[config.mk]
export PLATFORM = ihp-sg13g2
export DESIGN_NAME = cache_tag_lookup
export DESIGN_NICKNAME = d
export VERILOG_FILES = /design/src/rtl/cache_tag_lookup_pkg.sv /design/src/rtl/cache_tag_lookup_plru_tree.sv /design/src/rtl/compare.sv /design/src/rtl/cache_tag_lookup.sv
export SDC_FILE = /design/constraint.sdc
export NUM_CORES = 1
export LEC_CHECK = 0
export ABC_AREA = 1
export BUFFER_PORTS_ARGS = -buffer_cell sg13g2_buf_4
export CORE_ASPECT_RATIO = 1.5
export CORE_MARGIN = 24
export CORE_UTILIZATION = 35
export CTS_BUF_LIST = sg13g2_buf_2 sg13g2_buf_4 sg13g2_buf_8
export DETAILED_ROUTE_END_ITERATION = 6
export PLACE_DENSITY = 0.51
export SLEW_MARGIN = 20
export SYNTH_ARGS = -nofsm -noshare
export SYNTH_HDL_FRONTEND = slang
export SYNTH_SLANG_ARGS = --single-unit
[constraint.sdc]
create_clock -name clk -period 2.55 [get_ports clk]
set_clock_uncertainty 0.05 [all_clocks]
set_input_delay 0.1275 -clock clk [delete_from_list [all_inputs] [get_ports clk]]
set_output_delay 0.1275 -clock clk [all_outputs]
set_load 0.1 [all_outputs]
[src/rtl/cache_tag_lookup_pkg.sv]
// Shared constants and helpers for the L1 tag store and lookup pipeline.
// Defaults match the existing cache_tag geometry.
package cache_tag_lookup_pkg;

    localparam int CACHE_WAYS_DEFAULT = 4;
    localparam int CACHE_SETS_DEFAULT = 8;
    localparam int CACHE_TAG_W        = 9;
    localparam int CACHE_MAX_WAYS     = 16;

    // Index of the lowest set bit. Returns 0 when no bit is set.
    function automatic logic [3:0] lowest_set_idx(input logic [CACHE_MAX_WAYS-1:0] vec);
        lowest_set_idx = '0;
        for (int i = CACHE_MAX_WAYS - 1; i >= 0; i--) begin
            if (vec[i]) begin
                lowest_set_idx = 4'(i);
            end
        end
    endfunction

endpackage

[src/rtl/cache_tag_lookup_plru_tree.sv]
// Combinational tree-PLRU for one set. Node n has children 2n+1 (lower half)
// and 2n+2 (upper half). A bit value of 1 points to the upper half.
module plru_tree #(
    parameter  int WAYS   = 4,
    localparam int WIDX_W = $clog2(WAYS),
    localparam int NODES  = WAYS - 1
) (
    input  logic [NODES-1:0]  state,
    input  logic [WIDX_W-1:0] touch_way,
    output logic [NODES-1:0]  next_state,
    output logic [WIDX_W-1:0] victim
);

    logic [NODES-1:0] reached;
    logic [NODES-1:0] reached_upper;

    assign reached_upper = reached & state;

    genvar gi;
    generate
        for (gi = 0; gi < NODES; gi++) begin : g_node
            localparam int LVL = $clog2(gi + 2) - 1;
            localparam int POS = gi - (2 ** LVL - 1);

            // A node lies on the victim path if its parent points toward it.
            if (gi == 0) begin : g_root
                assign reached[gi] = 1'b1;
            end else if (gi % 2 == 1) begin : g_lower
                assign reached[gi] = reached[(gi - 1) / 2] & ~state[(gi - 1) / 2];
            end else begin : g_upper
                assign reached[gi] = reached[(gi - 2) / 2] & state[(gi - 2) / 2];
            end

            // Nodes on the touched way's path are redirected to the other half.
            assign next_state[gi] = (int'(touch_way >> (WIDX_W - LVL)) == POS)
                                    ? ~touch_way[WIDX_W-1-LVL] : state[gi];
        end

        for (gi = 0; gi < WIDX_W; gi++) begin : g_level
            assign victim[WIDX_W-1-gi] = |reached_upper[2**(gi+1)-2 : 2**gi-1];
        end
    endgenerate

endmodule

[src/rtl/compare.sv]
// Generic equality comparator. One instance is used per way for tag matching.
module compare #(
    parameter int width = 9
) (
    input  logic [width-1:0] a,
    input  logic [width-1:0] b,
    output logic             eq
);

    assign eq = (a == b);

endmodule

[src/rtl/cache_tag_lookup.sv]
// N-way tag store with a registered lookup stage, tree-PLRU replacement,
// and fill / set-invalidate write ports for the cache control FSM.
module cache_tag_lookup
    import cache_tag_lookup_pkg::*;
#(
    parameter  int WAYS   = CACHE_WAYS_DEFAULT,
    parameter  int SETS   = CACHE_SETS_DEFAULT,
    parameter  int TAG_W  = CACHE_TAG_W,
    localparam int WIDX_W = $clog2(WAYS),
    localparam int SIDX_W = $clog2(SETS)
) (
    input  logic              clk,
    input  logic              rst,
    input  logic              req_valid,
    output logic              req_ready,
    input  logic [SIDX_W-1:0] req_set,
    input  logic [TAG_W-1:0]  req_tag,
    output logic              resp_valid,
    input  logic              resp_ready,
    output logic              resp_hit,
    output logic [WAYS-1:0]   resp_way,
    output logic [WIDX_W-1:0] resp_way_idx,
    output logic [WIDX_W-1:0] resp_victim,
    input  logic              fill_en,
    input  logic [SIDX_W-1:0] fill_set,
    input  logic [WIDX_W-1:0] fill_way,
    input  logic [TAG_W-1:0]  fill_tag,
    input  logic              inval_en,
    input  logic [SIDX_W-1:0] inval_set
);

    logic [TAG_W-1:0]  tag_mem [SETS][WAYS];
    logic [WAYS-1:0]   valid_reg [SETS];
    logic [WAYS-1:0]   valid_next [SETS];
    logic [WAYS-2:0]   plru_reg [SETS];
    logic [WAYS-2:0]   plru_next [SETS];
    logic [WIDX_W-1:0] plru_victim [SETS];
    logic [WIDX_W-1:0] touch_way [SETS];

    logic [SETS-1:0]   fill_hit_set;
    logic [SETS-1:0]   inval_hit_set;
    logic [SETS-1:0]   resp_touch_set;
    logic [WAYS-1:0]   fill_onehot;

    logic              resp_valid_reg;
    logic              resp_hit_reg;
    logic [WAYS-1:0]   resp_way_reg;
    logic [WIDX_W-1:0] resp_way_idx_reg;
    logic [WIDX_W-1:0] resp_victim_reg;
    logic [SIDX_W-1:0] resp_set_reg;

    logic              req_fire;
    logic              resp_fire_hit;
    logic [WAYS-1:0]   tag_eq;
    logic [WAYS-1:0]   match;
    logic [WAYS-1:0]   lookup_invalid;
    logic [WIDX_W-1:0] lookup_idx;
    logic [WIDX_W-1:0] lookup_victim;

    // Lookups are held off whenever an array write is in progress, so the
    // combinational read below never observes a half-written set.
    assign req_ready     = !rst && !fill_en && !inval_en && (!resp_valid_reg || resp_ready);
    assign req_fire      = req_valid && req_ready;
    assign resp_fire_hit = resp_valid_reg && resp_ready && resp_hit_reg;
    assign fill_onehot   = WAYS'(1) << fill_way;

    genvar gi;
    generate
        for (gi = 0; gi < WAYS; gi++) begin : g_way
            compare #(.width(TAG_W)) u_cmp (
                .a  (tag_mem[req_set][gi]),
                .b  (req_tag),
                .eq (tag_eq[gi])
            );
        end
    endgenerate

    assign match          = tag_eq & valid_reg[req_set];
    assign lookup_invalid = ~valid_reg[req_set];
    assign lookup_idx     = WIDX_W'(lowest_set_idx(CACHE_MAX_WAYS'(match)));
    assign lookup_victim  = (|lookup_invalid)
                            ? WIDX_W'(lowest_set_idx(CACHE_MAX_WAYS'(lookup_invalid)))
                            : plru_victim[req_set];

    // Tag storage carries no reset; valid bits gate every use of it.
    always_ff @(posedge clk) begin
        if (fill_en) begin
            tag_mem[fill_set][fill_way] <= fill_tag;
        end
    end

    generate
        for (gi = 0; gi < SETS; gi++) begin : g_set
            localparam logic [SIDX_W-1:0] SET_ID = SIDX_W'(gi);

            assign fill_hit_set[gi]   = fill_en && (fill_set == SET_ID);
            assign inval_hit_set[gi]  = inval_en && (inval_set == SET_ID);
            assign resp_touch_set[gi] = resp_fire_hit && (resp_set_reg == SET_ID);

            // A fill touch overrides a response touch landing on the same set.
            assign touch_way[gi] = fill_hit_set[gi] ? fill_way : resp_way_idx_reg;

            // Invalidate clears first, then the fill sets its way.
            assign valid_next[gi] = (inval_hit_set[gi] ? '0 : valid_reg[gi])
                                  | (fill_hit_set[gi] ? fill_onehot : '0);

            plru_tree #(.WAYS(WAYS)) u_plru (
                .state      (plru_reg[gi]),
                .touch_way  (touch_way[gi]),
                .next_state (plru_next[gi]),
                .victim     (plru_victim[gi])
            );

            always_ff @(posedge clk or posedge rst) begin
                if (rst) begin
                    valid_reg[gi] <= '0;
                    plru_reg[gi]  <= '0;
                end else begin
                    valid_reg[gi] <= valid_next[gi];
                    if (fill_hit_set[gi] || resp_touch_set[gi]) begin
                        plru_reg[gi] <= plru_next[gi];
                    end
                end
            end
        end
    endgenerate

    always_ff @(posedge clk or posedge rst) begin
        if (rst) begin
            resp_valid_reg   <= 1'b0;
            resp_hit_reg     <= 1'b0;
            resp_way_reg     <= '0;
            resp_way_idx_reg <= '0;
            resp_victim_reg  <= '0;
            resp_set_reg     <= '0;
        end else if (req_fire) begin
            resp_valid_reg   <= 1'b1;
            resp_hit_reg     <= |match;
            resp_way_reg     <= match;
            resp_way_idx_reg <= lookup_idx;
            resp_victim_reg  <= lookup_victim;
            resp_set_reg     <= req_set;
        end else if (resp_ready) begin
            resp_valid_reg   <= 1'b0;
        end
    end

    assign resp_valid   = resp_valid_reg;
    assign resp_hit     = resp_hit_reg;
    assign resp_way     = resp_way_reg;
    assign resp_way_idx = resp_way_idx_reg;
    assign resp_victim  = resp_victim_reg;

endmodule

=== After elaboration in Yosys (flattened, before gate mapping) ===
Memories as Yosys holds them, arrays and structs flattened.
Cells that the tools add are included.

* Register bits after elaboration: 69
* Latch bits: 0
* RAM bits: 288
* ROM bits: 0
* Output and inout port bits: 11
* Word-level logic and storage cells: 239
* Memories kept: 1

{| class="wikitable"
|+ Memory list
! name !! words !! bits a word !! read ports !! clocked after memory_dff !! wr ports !! line !! source
|-
| tag_mem || 8 || 36 || 1 || 0 || 1 || cache_tag_lookup.sv:32 || <nowiki>logic [TAG_W-1:0] tag_mem [SETS][WAYS];</nowiki>
|}

* Add/sub/neg operators: 0
* $mul: 0
* Divide/modulo/power cells: 0
* $lt $le $gt $ge: 3
* Eq/ne operators: 25
* Shift operators: 1
* Mux-type cells: 45
* Bitwise logic cells: 44
* Reduce and logical (&&, ||, !) cells: 82

{| class="wikitable"
|+ Operators with widths
! operator !! count
|-
| $logic_not A32 Y1 || 8
|-
| $mux W4 || 18
|-
| $mux W2 || 19
|-
| $eq A3 B3 Y1 const B || 12
|-
| $eq A9 B9 Y1 || 4
|-
| $mux W36 || 1
|-
| $or A4 B4 Y4 || 8
|-
| $reduce_and A2 Y1 || 16
|-
| $logic_and A1 B1 Y1 || 31
|-
| $and A3 B3 Y3 || 8
|-
| $not A1 Y1 || 24
|-
| $demux W9 S2 || 1
|-
| $eq A3 B2 Y1 const B || 6
|-
| $reduce_or A2 Y1 || 8
|-
| $bmux W4 S3 || 1
|-
| $eq A3 B1 Y1 const B || 3
|-
| $logic_not A3 Y1 || 3
|-
| $logic_or A1 B1 Y1 || 9
|-
| $mux W9 || 1
|-
| $reduce_or A4 Y1 || 2
|-
| $bmux W2 S3 || 1
|-
| $and A4 B4 Y4 || 1
|-
| $ge A4 B4 Y1 const B || 1
|-
| $logic_not A1 Y1 || 4
|-
| other kinds (8) || 10
|}

=== Longest topological paths before layout ===
Gate-level depths: netlist of run 1.

* Depth in word-level cells: 10
* Depth in mapped cells: 18
* Depth with buffers taken out: 15

=== By module ===
Synthesis of run 1 repeated with hierarchy kept, for this count alone.

* Cells, all modules: 2,108
* Area total of the unflattened synthesis: 33,355.9 µm²

{| class="wikitable"
|+ Modules (own cells, without submodules)
! module !! times used !! cells an instance !! area an instance (µm²) !! seq. area each (µm²)
|-
| cache_tag_lookup || 1 || 1,936 || 31,730.2 || 17,489.0
|-
| plru_tree || 8 || 13 || 107.0 || 0.0
|-
| compare || 4 || 17 || 192.3 || 0.0
|}

=== Worst setup path after synthesis of run 1 ===
Ideal clock, no wire load.

* Path kind: register -> register
* Start: register resp_valid_reg, in the netlist resp_valid
* End: register resp_way_idx_reg[1], in the netlist resp_way_idx[1]
* Arrival: 2.429 ns
* Slack: -0.046 ns
* Stages on the path, launching flop included: 10
* Clock period less this slack: 2.596 ns
* Cells stage by stage: dfrbpq_1 > nor2b_1 > nor4_1 > nand2_1 > buf_1 > inv_4 > nand2_2 > nor2b_2 > nand2_2 > nand2_2

* Word-level cells in the longest chain between the ends: 4

{| class="wikitable"
|+ Ends and longest elaborated chain
! item !! line !! source
|-
| start: declaration || cache_tag_lookup.sv:45 || <nowiki>logic resp_valid_reg;</nowiki>
|-
| start signal: assignment || cache_tag_lookup.sv:130 || <nowiki>resp_valid_reg <= 1'b0;</nowiki>
|-
| start signal: assignment || cache_tag_lookup.sv:137 || <nowiki>resp_valid_reg <= 1'b1;</nowiki>
|-
| start signal: assignment || cache_tag_lookup.sv:144 || <nowiki>resp_valid_reg <= 1'b0;</nowiki>
|-
| $logic_not A1 Y1 || cache_tag_lookup.sv:62 || <nowiki>assign req_ready = !rst && !fill_en && !inval_en && (!resp_valid_reg || resp_ready);</nowiki>
|-
| $logic_or A1 B1 Y1 || cache_tag_lookup.sv:62 ||
|-
| $logic_and A1 B1 Y1 || cache_tag_lookup.sv:62 ||
|-
| net req_ready || cache_tag_lookup.sv:15 || <nowiki>output logic req_ready,</nowiki>
|-
| $logic_and A1 B1 Y1 || cache_tag_lookup.sv:63 || <nowiki>assign req_fire = req_valid && req_ready;</nowiki>
|-
| end signal: assignment || cache_tag_lookup.sv:140 || <nowiki>resp_way_idx_reg <= lookup_idx;</nowiki>
|-
| end: declaration || cache_tag_lookup.sv:48 || <nowiki>logic [WIDX_W-1:0] resp_way_idx_reg;</nowiki>
|}

The timed path passes the listed nets, and every way through them passes these cells.
A chain may end at the register's enable or synchronous reset.

=== Final worst setup path of run 1 ===
* Start: input port req_set[2]
* End: register resp_way_idx_reg[1], in the netlist resp_way_idx[1]

* Word-level cells in the longest chain between the ends: 9
* Elaborated cells on any way between the ends: 14

{| class="wikitable"
|+ Ends and longest elaborated chain
! item !! line !! source
|-
| start: declaration || cache_tag_lookup.sv:16 || <nowiki>input logic [SIDX_W-1:0] req_set,</nowiki>
|-
| branches (longest 4 deep; another with $mem_v2 Z8 W36) || n/a ||
|-
| $and A4 B4 Y4 * || cache_tag_lookup.sv:78 || <nowiki>assign match = tag_eq & valid_reg[req_set];</nowiki>
|-
| $mux W2 (3 in series) || cache_tag_lookup_pkg.sv:14 || <nowiki>if (vec[i]) begin</nowiki>
|-
| $mux W2 * || cache_tag_lookup_pkg.sv:14 ||
|}

Every way passes the cells marked *. The select of a mux whose other input is x is not followed.

==> summary.md, run 1 <==
| Metric | Value |
|---|---|
| Initial Util | `35.3%` |
| Port Buf Inserts | `45` |
| Hold Crit Class | `in -> reg` |
| Count of nets after finishing | `2,767` |
| Dpl cells | `~2,700` |
| Well Taps | `0` |
| Initial antenna violation count | `0` |
| CTS Root Cell | `buf_8` |
| Io pins | `46` |
| CTS tree | `done` |
| Mapped cell area | `35,200 um2` |
| Max-fanout violation count | `0` |
| Compound-gate portion of the synthesized area | `~12%` |
| Share of cells above drive strength 1 | `8.12%` |
| HPWL after DPL | `approximately 63,000 um` |
| Total Die Area | `134,000 um2` |
| Setup TNS | `0 ns` |
| Tcrit/Tclk final | `around two thirds` |
| Total GRT Usage | `slightly below 8%` |
| Min Tclk post-route | `about 1.7 ns` |
| Leakage | `3.99 uW` |
| CTS Sinks | `roughly 360` |
| R2R Path End | `resp_way_idx[1]` |
| Final WL | `~80,000 um` |
| Hold Fails Final Rpt | `0` |
| Post-synth cell types | `34` |
| Max FFs per register | `288` |
| Yosys warnings | `1` |
| Global-route wire length before repair | `about 120,000 um` |
| Worst-Skew Late Latency | `~0.32 ns` |
| RSZ-0062 raised after global routing | `false` |
| Core area | `about 100,000 um2` |
| Synthesis-stage register bit count | `roughly 360` |
| Grt Metal2 use | `about a fifth` |
| Reg2reg setup slack | `approximately 1.1 ns` |
| Fill cell count | `between 6,000 and 7,000` |
| Max_slew headroom | `about 74%` |
| Startpoint Class | `input pin` |
| P per Cell Area | `~370 nW/um2` |
| Overall power | `between 10,000 and 15,000 uW` |
| Kind of critical path | `in -> reg` |
| H-tree Lvls | `3` |
| Worst Path Required | `~2.7 ns` |
| Status | `finished clean` |
| DRC viols | `0` |
| Pin count of the biggest net entering global routing | `9` |
| GRT busiest layer | `Metal2` |
| Largest family of logic cells by synthesized area | `simple AND/OR/NAND/NOR gates` |
| DR iter-0 viols | `~830` |
| Hold path depth | `4` |
| Synthesized area per cell | `around 15 um2` |
| Post-synthesis sequential area ratio | `about 50%` |
| Worst-path clk slew | `roughly 0.030 ns` |
| Synthesized instance count | `about 2,300` |
| Final ANT Viol Nets | `0` |
| Post-synthesis xor/xnor area fraction | `0.289%` |
| Metal4 Use GR | `less than 1%` |
| Fin cells | `2,735` |
| Maxcap violations | `0` |
| R2R Path Start | `tag_mem[1][6]` |
| Rows | `just over 100` |
| Number of CTS-inserted buffers | `54` |
| Pre-Repair DR Iteration Count | `5` |
| Max Slew Vio Count | `0` |
| Hold slack final | `0.0598 ns` |
| Worst Path Arrival | `1.88 ns` |
| P&R area growth vs syn | `8.15%` |
| Finished Core Util | `between 30% and 40%` |
| Via/cell ratio | `about 5.9` |
| Maximum VDD drop | `roughly 21 mV` |
| Worst reg2reg path depth | `12` |
| Grt ovf | `0` |
| Highest Clock Rate | `between 0.5 and 0.6 GHz` |
| Hold worst-path end | `plru_reg[19]` |
| Vias in the first global route | `~16,000` |
| Max Buffers Root-to-Sink | `3` |
| Critical Path End Type | `flop` |
| Finish-stage setup viols | `0` |
| Die span in y | `approximately 440 um` |
| Wire per inst | `~30 um` |
| Simple-gate share of the synthesized area | `approximately a quarter` |
| Antenna fix cells | `0` |
| Die Span X | `a little over 300 um` |
| Gp weighted congestion | `0.489` |
| Max Fanout on Critical Path | `8` |
| Metal3 usage | `between 10% and 20%` |
| Worst slew pin tran | `0.658 ns` |
| Critical hold path startpoint | `fill_way[0]` |
| DR vias | `around 16,000` |
| Post-synthesis mux area share | `less than 1%` |
-- placed cells by master (no fill, tap or decap), types with 19 or more instances in the layout --
cell type  Yosys  layout
buf_2         37      19
nand2b_2      21      21
buf_4         50      45
buf_1         46     226
nand3_1      194     194
nand2_1      537     537
buf_8         33      57
dfrbpq_1     357     357
nor2_1        87      87
tiehi          1     288
o21ai_1      366     366
nand2_2       46      46
inv_1        158     159
nand2b_1     130     130
nand3b_1      30      30
a21oi_1       87      87
-- metal layers --
metal,part of all wire [%],wire length (um)
Metal2,55,44700
Metal3,42,34200
Metal4,2.4,1960
Metal5,0.061,49
-- layout make-up --
class                      instances  area [um2]  area share [%]
sequential                       357       17500            46.0
multi-input combinational       1571       13700            35.9
timing repair buffer             292        2500            6.56
tie                              288        2090            5.49
clock buffer                      57        1340            3.53
inverter                         168         962            2.53
clock inverter                     2        12.7          0.0334
-- power by group --
part           total [uW]  internal, uW  switching (uW)
registers            9190          8850             336
clock network        3130          1650            1480
logic                1750           718            1030
total               14100         11200            2840
-- metrics by stage --
step	setup WS (ns)	instance area (um2)
finish	0.827	38100
global route	0.737	38100
CTS	0.867	38000
detailed placement	0.497	36700
global placement	0.540	36700
floorplan	0.608	37300
-- worst max-delay path: stages --
cell and delay, ns:
buf_4 0.12, buf_2 0.19, buf_2 0.18, buf_1 0.16
buf_1 0.19, nand2_1 0.08, nand3_1 0.05, nand3_1 0.11
nand2_1 0.06, nand2_1 0.05, nand2_1 0.04, nand2_1 0.07
nor2_1 0.07, nand3_1 0.17, nand2_2 0.08, nor2b_2 0.05
nand2_2 0.04, nand2_2 0.03
-- cells in the mapped netlist --
cell type | instances | area [um2]
nand2_1 | 537 | 3900
nand4_1 | 6 | 65.3
nor2b_2 | 3 | 38.1
nor2b_1 | 4 | 36.3
and3_1 | 1 | 12.7
inv_2 | 6 | 43.5
xnor2_1 | 7 | 102
inv_4 | 2 | 21.8
nor3_1 | 12 | 109
dfrbpq_1 | 357 | 17500
a21oi_2 | 5 | 72.6
nand2b_2 | 21 | 305
a21oi_1 | 87 | 789
and2_1 | 2 | 18.1
inv_8 | 2 | 36.3
inv_1 | 158 | 860
a21o_1 | 3 | 38.1
a22oi_1 | 3 | 32.5
buf_8 | 33 | 778
buf_4 | 50 | 726
nor2_2 | 12 | 131
buf_2 | 37 | 336
nor3_2 | 2 | 32.7
mux2_1 | 8 | 145
buf_1 | 46 | 334
buf_16 | 20 | 907
tiehi | 1 | 7.26
nand2_2 | 46 | 501
nand3b_1 | 30 | 381
o21ai_1 | 366 | 3320
nand3_1 | 194 | 1760
nor4_1 | 5 | 54.4
nor2_1 | 87 | 631
nand2b_1 | 130 | 1180
-- logic make-up after synthesis --
group | count (synthesis)
mux | 8
buf+inv | 354
simple gates | 1092
other cells | 1
xor+xnor | 7
compound gates | 464
flops | 357
-- worst max path at each step --
| stage | from | endpoint | slack, ns | cells past startpoint |
|---|---|---|---|---|
| after floorplan | resp_valid | resp_way_idx[1] | 0.61 | 9 |
| after global placement | req_set[2] | resp_way_idx[1] | 0.54 | 18 |
| after detailed placement | req_set[2] | resp_way_idx[1] | 0.50 | 18 |
| after CTS | req_set[2] | resp_way_idx[1] | 0.87 | 18 |
| after global routing | req_set[2] | resp_way_idx[1] | 0.74 | 18 |
| final | req_set[2] | resp_way_idx[1] | 0.83 | 18 |
-- repair_timing --
action	in CTS	in global routing
hold buffers	1	1
endpoints found under the hold margin	1	2
resized for setup	0	0
setup buffers	0	0
(Power assumes the default switching activity.)
==> run 2: changes to the inputs <==
Settings changed: PLACE_DENSITY 0.51 to 0.53.
Clock period 2.55 ns to 1.5 ns, I/O delays scaled along.
==> summary.md, run 2 (synthesis gave the netlist of run 1 again) <==
| Metric | Value |
|---|---|
| Status | `finished clean` |
| Port Buf Inserts | `45` |
| Leakage | `~3.9 uW` |
| Initial Util | `35.3%` |
| Die Span X | `307 um` |
| Max Slew Vio Count | `0` |
| Hold Crit Class | `in -> reg` |
| Worst slew pin tran | `about 0.56 ns` |
| Max Fanout on Critical Path | `4` |
| Hold worst-path end | `valid_reg[29]` |
| Worst reg2reg path depth | `10` |
| Fill cell count | `6,414` |
| Worst-path clk slew | `approximately 0.040 ns` |
| H-tree Lvls | `3` |
| CTS tree | `done` |
| DRC viols | `0` |
| Global-route wire length before repair | `122,000 um` |
| Worst Path Required | `approximately 1.7 ns` |
| DR vias | `16,541` |
| Max_slew headroom | `~78%` |
| Initial antenna violation count | `1` |
| Sequential fraction of design power | `around 65%` |
| Total Die Area | `134,000 um2` |
| Placed cell area | `around 39,000 um2` |
| Startpoint Class | `flop` |
| Max Buffers Root-to-Sink | `3` |
| R2R Path End | `resp_hit` |
| Rows | `roughly 100` |
| Switching power | `approximately 4800 uW` |
| Well Taps | `0` |
| Worst Path Arrival | `1.56 ns` |
| Gp weighted congestion | `0.497` |
| Count of nets after finishing | `2,904` |
| Reg2reg setup slack | `between 0.08 and 0.09 ns` |
| Final Cell Area | `40,600 um2` |
| Commonest non-fill, non-tap cell in the layout | `nand2_1` |
| Core area | `between 90,000 and 100,000 um2` |
| Antenna fix cells | `0` |
| Sw Share | `20.0%` |
| Worst-Skew Late Latency | `approximately 0.32 ns` |
| CTS Root Cell | `buf_8` |
| Total GRT Usage | `roughly 8%` |
| Tcrit/Tclk final | `a little over nine tenths` |
| Pre-Repair DR Iteration Count | `5` |
| Cell Int Power | `between 15,000 and 20,000 uW` |
| Grt ovf | `0` |
| Share of cells above drive strength 1 | `13.0%` |
| P per Cell Area | `~600 nW/um2` |
| Highest Clock Rate | `just over 0.7 GHz` |
| Via/cell ratio | `5.76` |
| Critical Path End Type | `flop` |
| Vias in the first global route | `roughly 17,000` |
| RSZ-0062 raised after global routing | `false` |
| P&R area growth vs syn | `15.4%` |
| Max FFs per register | `around 290` |
| Finish-stage setup viols | `0` |
| DR iter-0 viols | `898` |
| Io pins | `between 40 and 50` |
| Hold path depth | `3` |
| Kind of critical path | `reg -> reg` |
| Maxcap violations | `0` |
| Final WL | `between 80,000 and 90,000 um` |
| CTS Sinks | `between 300 and 400` |
| Number of CTS-inserted buffers | `54` |
| Commonest non-fill, non-tap cells in the layout | `nand2_1 (537), o21ai_1 (366), dfrbpq_1 (357), tiehi (288), buf_1 (213)` |
| Pin count of the biggest net entering global routing | `9` |
| Wire per inst | `between 20 and 30 um` |
| HPWL after DPL | `roughly 65,000 um` |
| Hold Fails Final Rpt | `0` |
| Final ANT Viol Nets | `0` |
| Clock Power Share | `between 20% and 30%` |
| R2R Path Start | `tag_mem[3][7]` |
| Die span in y | `around 440 um` |
| Comb power frac | `between 10 and 15%` |
| Critical hold path startpoint | `inval_set[2]` |
| Overall power | `between 20,000 and 25,000 uW` |
| Min Tclk post-route | `roughly 1.4 ns` |
| Maximum VDD drop | `roughly 40 mV` |
| Max-fanout violation count | `0` |
## run 2: worst max path at each step
stage / cells past startpoint / slack [ns] / from / endpoint
after floorplan: 9 / -0.44 / resp_valid / resp_way_idx[1]
after global placement: 15 / -0.21 / req_set[2] / resp_way_idx[1]
after detailed placement: 14 / -0.40 / req_set[0] / resp_way_idx[1]
after CTS: 14 / 0.06 / req_set[0] / resp_way_idx[1]
after global routing: 12 / 0.008 / tag_mem[6][6] / resp_hit
final: 10 / 0.09 / tag_mem[3][7] / resp_hit
## run 2: cell type report
cell class	instances	area, um2	share of cell area [%]
Timing Repair Buffer	429	5040	12.4
Multi-Input combinational cell	1571	13700	33.6
Sequential cell	357	17500	43.1
Tie cell	288	2090	5.15
Clock buffer	58	1370	3.37
Inverter	168	963	2.37
## run 2: through the flow
step | hold WS (ns) | utilization (%) | worst slack, ns | setup TNS, ns | cells
2_1_floorplan | 0.151 | - | -0.441 | -4.80 | 2570
3_3_place_gp | 0.221 | 39.3 | -0.214 | -1.13 | 2808
3_5_place_dp | 0.228 | 39.3 | -0.401 | -2.34 | 2809
4_1_cts | 0.0104 | 40.7 | 0.0630 | 0 | 2870
5_1_grt | 0.00865 | 40.7 | 0.00751 | 0 | 2871
6_report | 0.0405 | 40.7 | 0.0900 | 0 | 2871
## run 2: timing repair
action / in CTS / in global routing
setup endpoints to repair: 3 / 4
hold buffers: 3 / 0
cloned: 0 / 0
setup buffers: 0 / 1
endpoints found under the hold margin: 6 / 0
gates resized for setup: 1 / 2
pin swaps: 0 / 1
## run 2: power by group through the flow
stage                     registers [uW]  logic [uW]  clock network, uW
after floorplan                    15600        2300                  0
after global placement             15700        3150                  0
after detailed placement           15800        3210                  0
after CTS                          15600        3230               5390
after global routing               15800        3620               5760
final                              15600        3240               5310
## run 2: layer usage
layer   GRT usage (%)  part of all wire [%]  up-vias  routed length (um)
Metal5              0                 0.030        -                  25
Metal4          0.390                   4.2        3                3430
Metal3           12.1                    41      358               33900
Metal2           20.4                    54     7602               44700
Metal1              -                     -     8578                   -
## run 2: critical path: stages (launching register included)
cell	delay, ns
dfrbpq_1	0.19
nand2b_2	0.10
nand3_1	0.04
nand3_1	0.22
nand3_1	0.10
nand2_2	0.06
nor2_2	0.04
nand3_1	0.11
nor2b_2	0.16
a21oi_1	0.12
a21oi_2	0.09
==> run 3: changes to the inputs <==
Settings changed: GPL_ROUTABILITY_DRIVEN set to 0, PLACE_DENSITY 0.53 to 0.51, REMOVE_ABC_BUFFERS set to 1.
Clock period 1.5 ns to 1.8 ns, I/O delays scaled along.
==> summary.md, run 3 (synthesis gave the netlist of run 1 again) <==
| Metric | Value |
|---|---|
| H-tree Lvls | `3` |
| Initial Util | `between 30% and 40%` |
| Count of nets after finishing | `about 2,800` |
| Maximum VDD drop | `approximately 14 mV` |
| Setup crit start | `req_set[2]` |
| R2R Path Start | `tag_mem[6][18]` |
| Finish-stage setup viols | `0` |
| Rows | `roughly 100` |
| P per Cell Area | `about 510 nW/um2` |
| RSZ-0062 raised after global routing | `false` |
| Initial antenna violation count | `1` |
| Core area | `99,800 um2` |
| Setup TNS | `0 ns` |
| Metal2 Routed Length | `~47,000 um` |
| Worst slew pin tran | `around 0.7 ns` |
| Die span in y | `~440 um` |
| Global-route wire length before repair | `122,000 um` |
| Total GRT Usage | `8.11%` |
| Startpoint Class | `input pin` |
| Number of CTS-inserted buffers | `54` |
| DRC viols | `0` |
| Max_slew headroom | `72.6%` |
| DR vias | `between 15,000 and 20,000` |
| Via/cell ratio | `5.82` |
| CTS Root Cell | `buf_8` |
| Max-fanout violation count | `0` |
| Antenna fix cells | `0` |
| Well Taps | `0` |
| Max Buffers Root-to-Sink | `3` |
| Worst-Skew Late Latency | `0.32 ns` |
| DR iter-0 viols | `between 900 and 1,000` |
| Worst reg2reg path depth | `14` |
| Fill cell count | `around 6,500` |
| Pre-Repair DR Iteration Count | `4` |
| Share of cells above drive strength 1 | `around 11%` |
| Maxcap violations | `0` |
| Worst Path Arrival | `approximately 1.8 ns` |
| Max FFs per register | `around 290` |
| Io pins | `46` |
| Final ANT Viol Nets | `0` |
| Critical Path Sink | `resp_way_idx[0]` |
| Max Fanout on Critical Path | `8` |
| Worst-path clk slew | `approximately 0.04 ns` |
| R2R Path End | `resp_way_idx[1]` |
| CTS Sinks | `roughly 360` |
| Commonest non-fill, non-tap cell in the layout | `nand2_1` |
| Overall power | `approximately 20,000 uW` |
| Routed wl Metal3 | `approximately 33,000 um` |
| Port Buf Inserts | `45` |
| HPWL after DPL | `~67,000 um` |
| Hold Crit Class | `in -> reg` |
| P&R area growth vs syn | `11.2%` |
| Cts repair resizes | `0` |
| Status | `finished clean` |
| Grt ovf | `0` |
| Final WL | `between 80,000 and 90,000 um` |
| Finished Core Util | `39.2%` |
| Vias in the first global route | `16,089` |
| Max Slew Vio Count | `0` |
| Pin count of the biggest net entering global routing | `9` |
| Routed wl Metal4 | `approximately 3600 um` |
| Total Die Area | `134,000 um2` |
| Highest Clock Rate | `0.598 GHz` |
| Commonest non-fill, non-tap cells in the layout | `nand2_1 (537), o21ai_1 (366), dfrbpq_1 (357), tiehi (288), buf_1 (213)` |
| Wire per inst | `29.8 um` |
| Kind of critical path | `in -> reg` |
| CTS tree | `done` |
| Leakage | `roughly 4 uW` |
| Worst Path Required | `1.95 ns` |
| Hold slack final | `roughly 0.057 ns` |
| Tcrit/Tclk final | `slightly above 90%` |
| Hold Fails Final Rpt | `0` |
| Critical Path End Type | `flop` |
| Min Tclk post-route | `around 1.7 ns` |
| Die Span X | `roughly 310 um` |
| Reg2reg setup slack | `~0.37 ns` |
run 3: cell types whose count changed in the layout (fill, tap and decap cells not counted):
cell,previous run,this run
buf_16,7,0
buf_2,61,65
buf_4,93,61
buf_8,110,78
dlygate4sd3_1,3,4
inv_1,157,158
inv_2,7,6
nor2b_1,3,4
nor2b_2,4,3
nor4_1,4,5
nor4_2,1,0
run 3: layer usage:
layer | up-vias | share of wire (%) | track usage [%]
Metal5 | - | 0 | 0
Metal2 | 7540 | 56 | 21.1
Metal3 | 350 | 40 | 11.7
Metal1 | 8426 | - | -
Metal4 | 0 | 4.3 | 0.624
run 3: final cells by class:
class	count	area (um2)	area share, %
clock buffers	58	1370	3.50
tie cells	288	2090	5.34
multi-input cells	1571	13700	34.9
flip-flops and latches	357	17500	44.7
repair buffers	363	3560	9.10
inverters	168	962	2.46
run 3: what timing repair did:
action,4_1_cts,5_1_grt
setup buffers,0,0
endpoints found under the hold margin,7,0
hold buffers,4,0
run 3: worst min path at each step:
stage / depth (start not counted) / startpoint / end / slack (ns)
after floorplan: 2 / resp_ready / resp_valid / 0.17
after global placement: 2 / tag_mem[5][6] / tag_mem[5][6] / 0.23
after detailed placement: 2 / tag_mem[6][4] / tag_mem[6][4] / 0.23
after CTS: 3 / inval_set[2] / valid_reg[29] / 0.02
after global routing: 3 / inval_set[2] / valid_reg[29] / 0.005
final: 3 / fill_tag[2] / tag_mem[4][11] / 0.06
run 3: where the power goes:
group	internal, uW	switching [uW]
clock network	2370	2090
logic	1090	1510
registers	12500	473
total	16000	4080
run 3: worst max-delay path, cell delays in order:
cell	delay [ns]
buf_4	0.13
inv_8	0.05
buf_8	0.10
buf_8	0.08
buf_1	0.27
buf_8	0.16
buf_1	0.08
nand2b_1	0.06
nand3_1	0.04
nand3_1	0.16
nand3_1	0.07
nand2_1	0.07
nor2_2	0.06
nor2b_2	0.12
nand2_2	0.08
nand2_2	0.04
nand2_2	0.05
nand2_2	0.03
nand2_1	0.04
run 3: metrics by stage:
stage,std cells,cell area (um2),setup slack [ns]
after global routing,2805,39100,0.0341
after floorplan,2384,34200,-1.30
after global placement,2742,37700,0.0131
final,2805,39100,0.128
after CTS,2805,39100,0.156
after detailed placement,2743,37700,-0.180
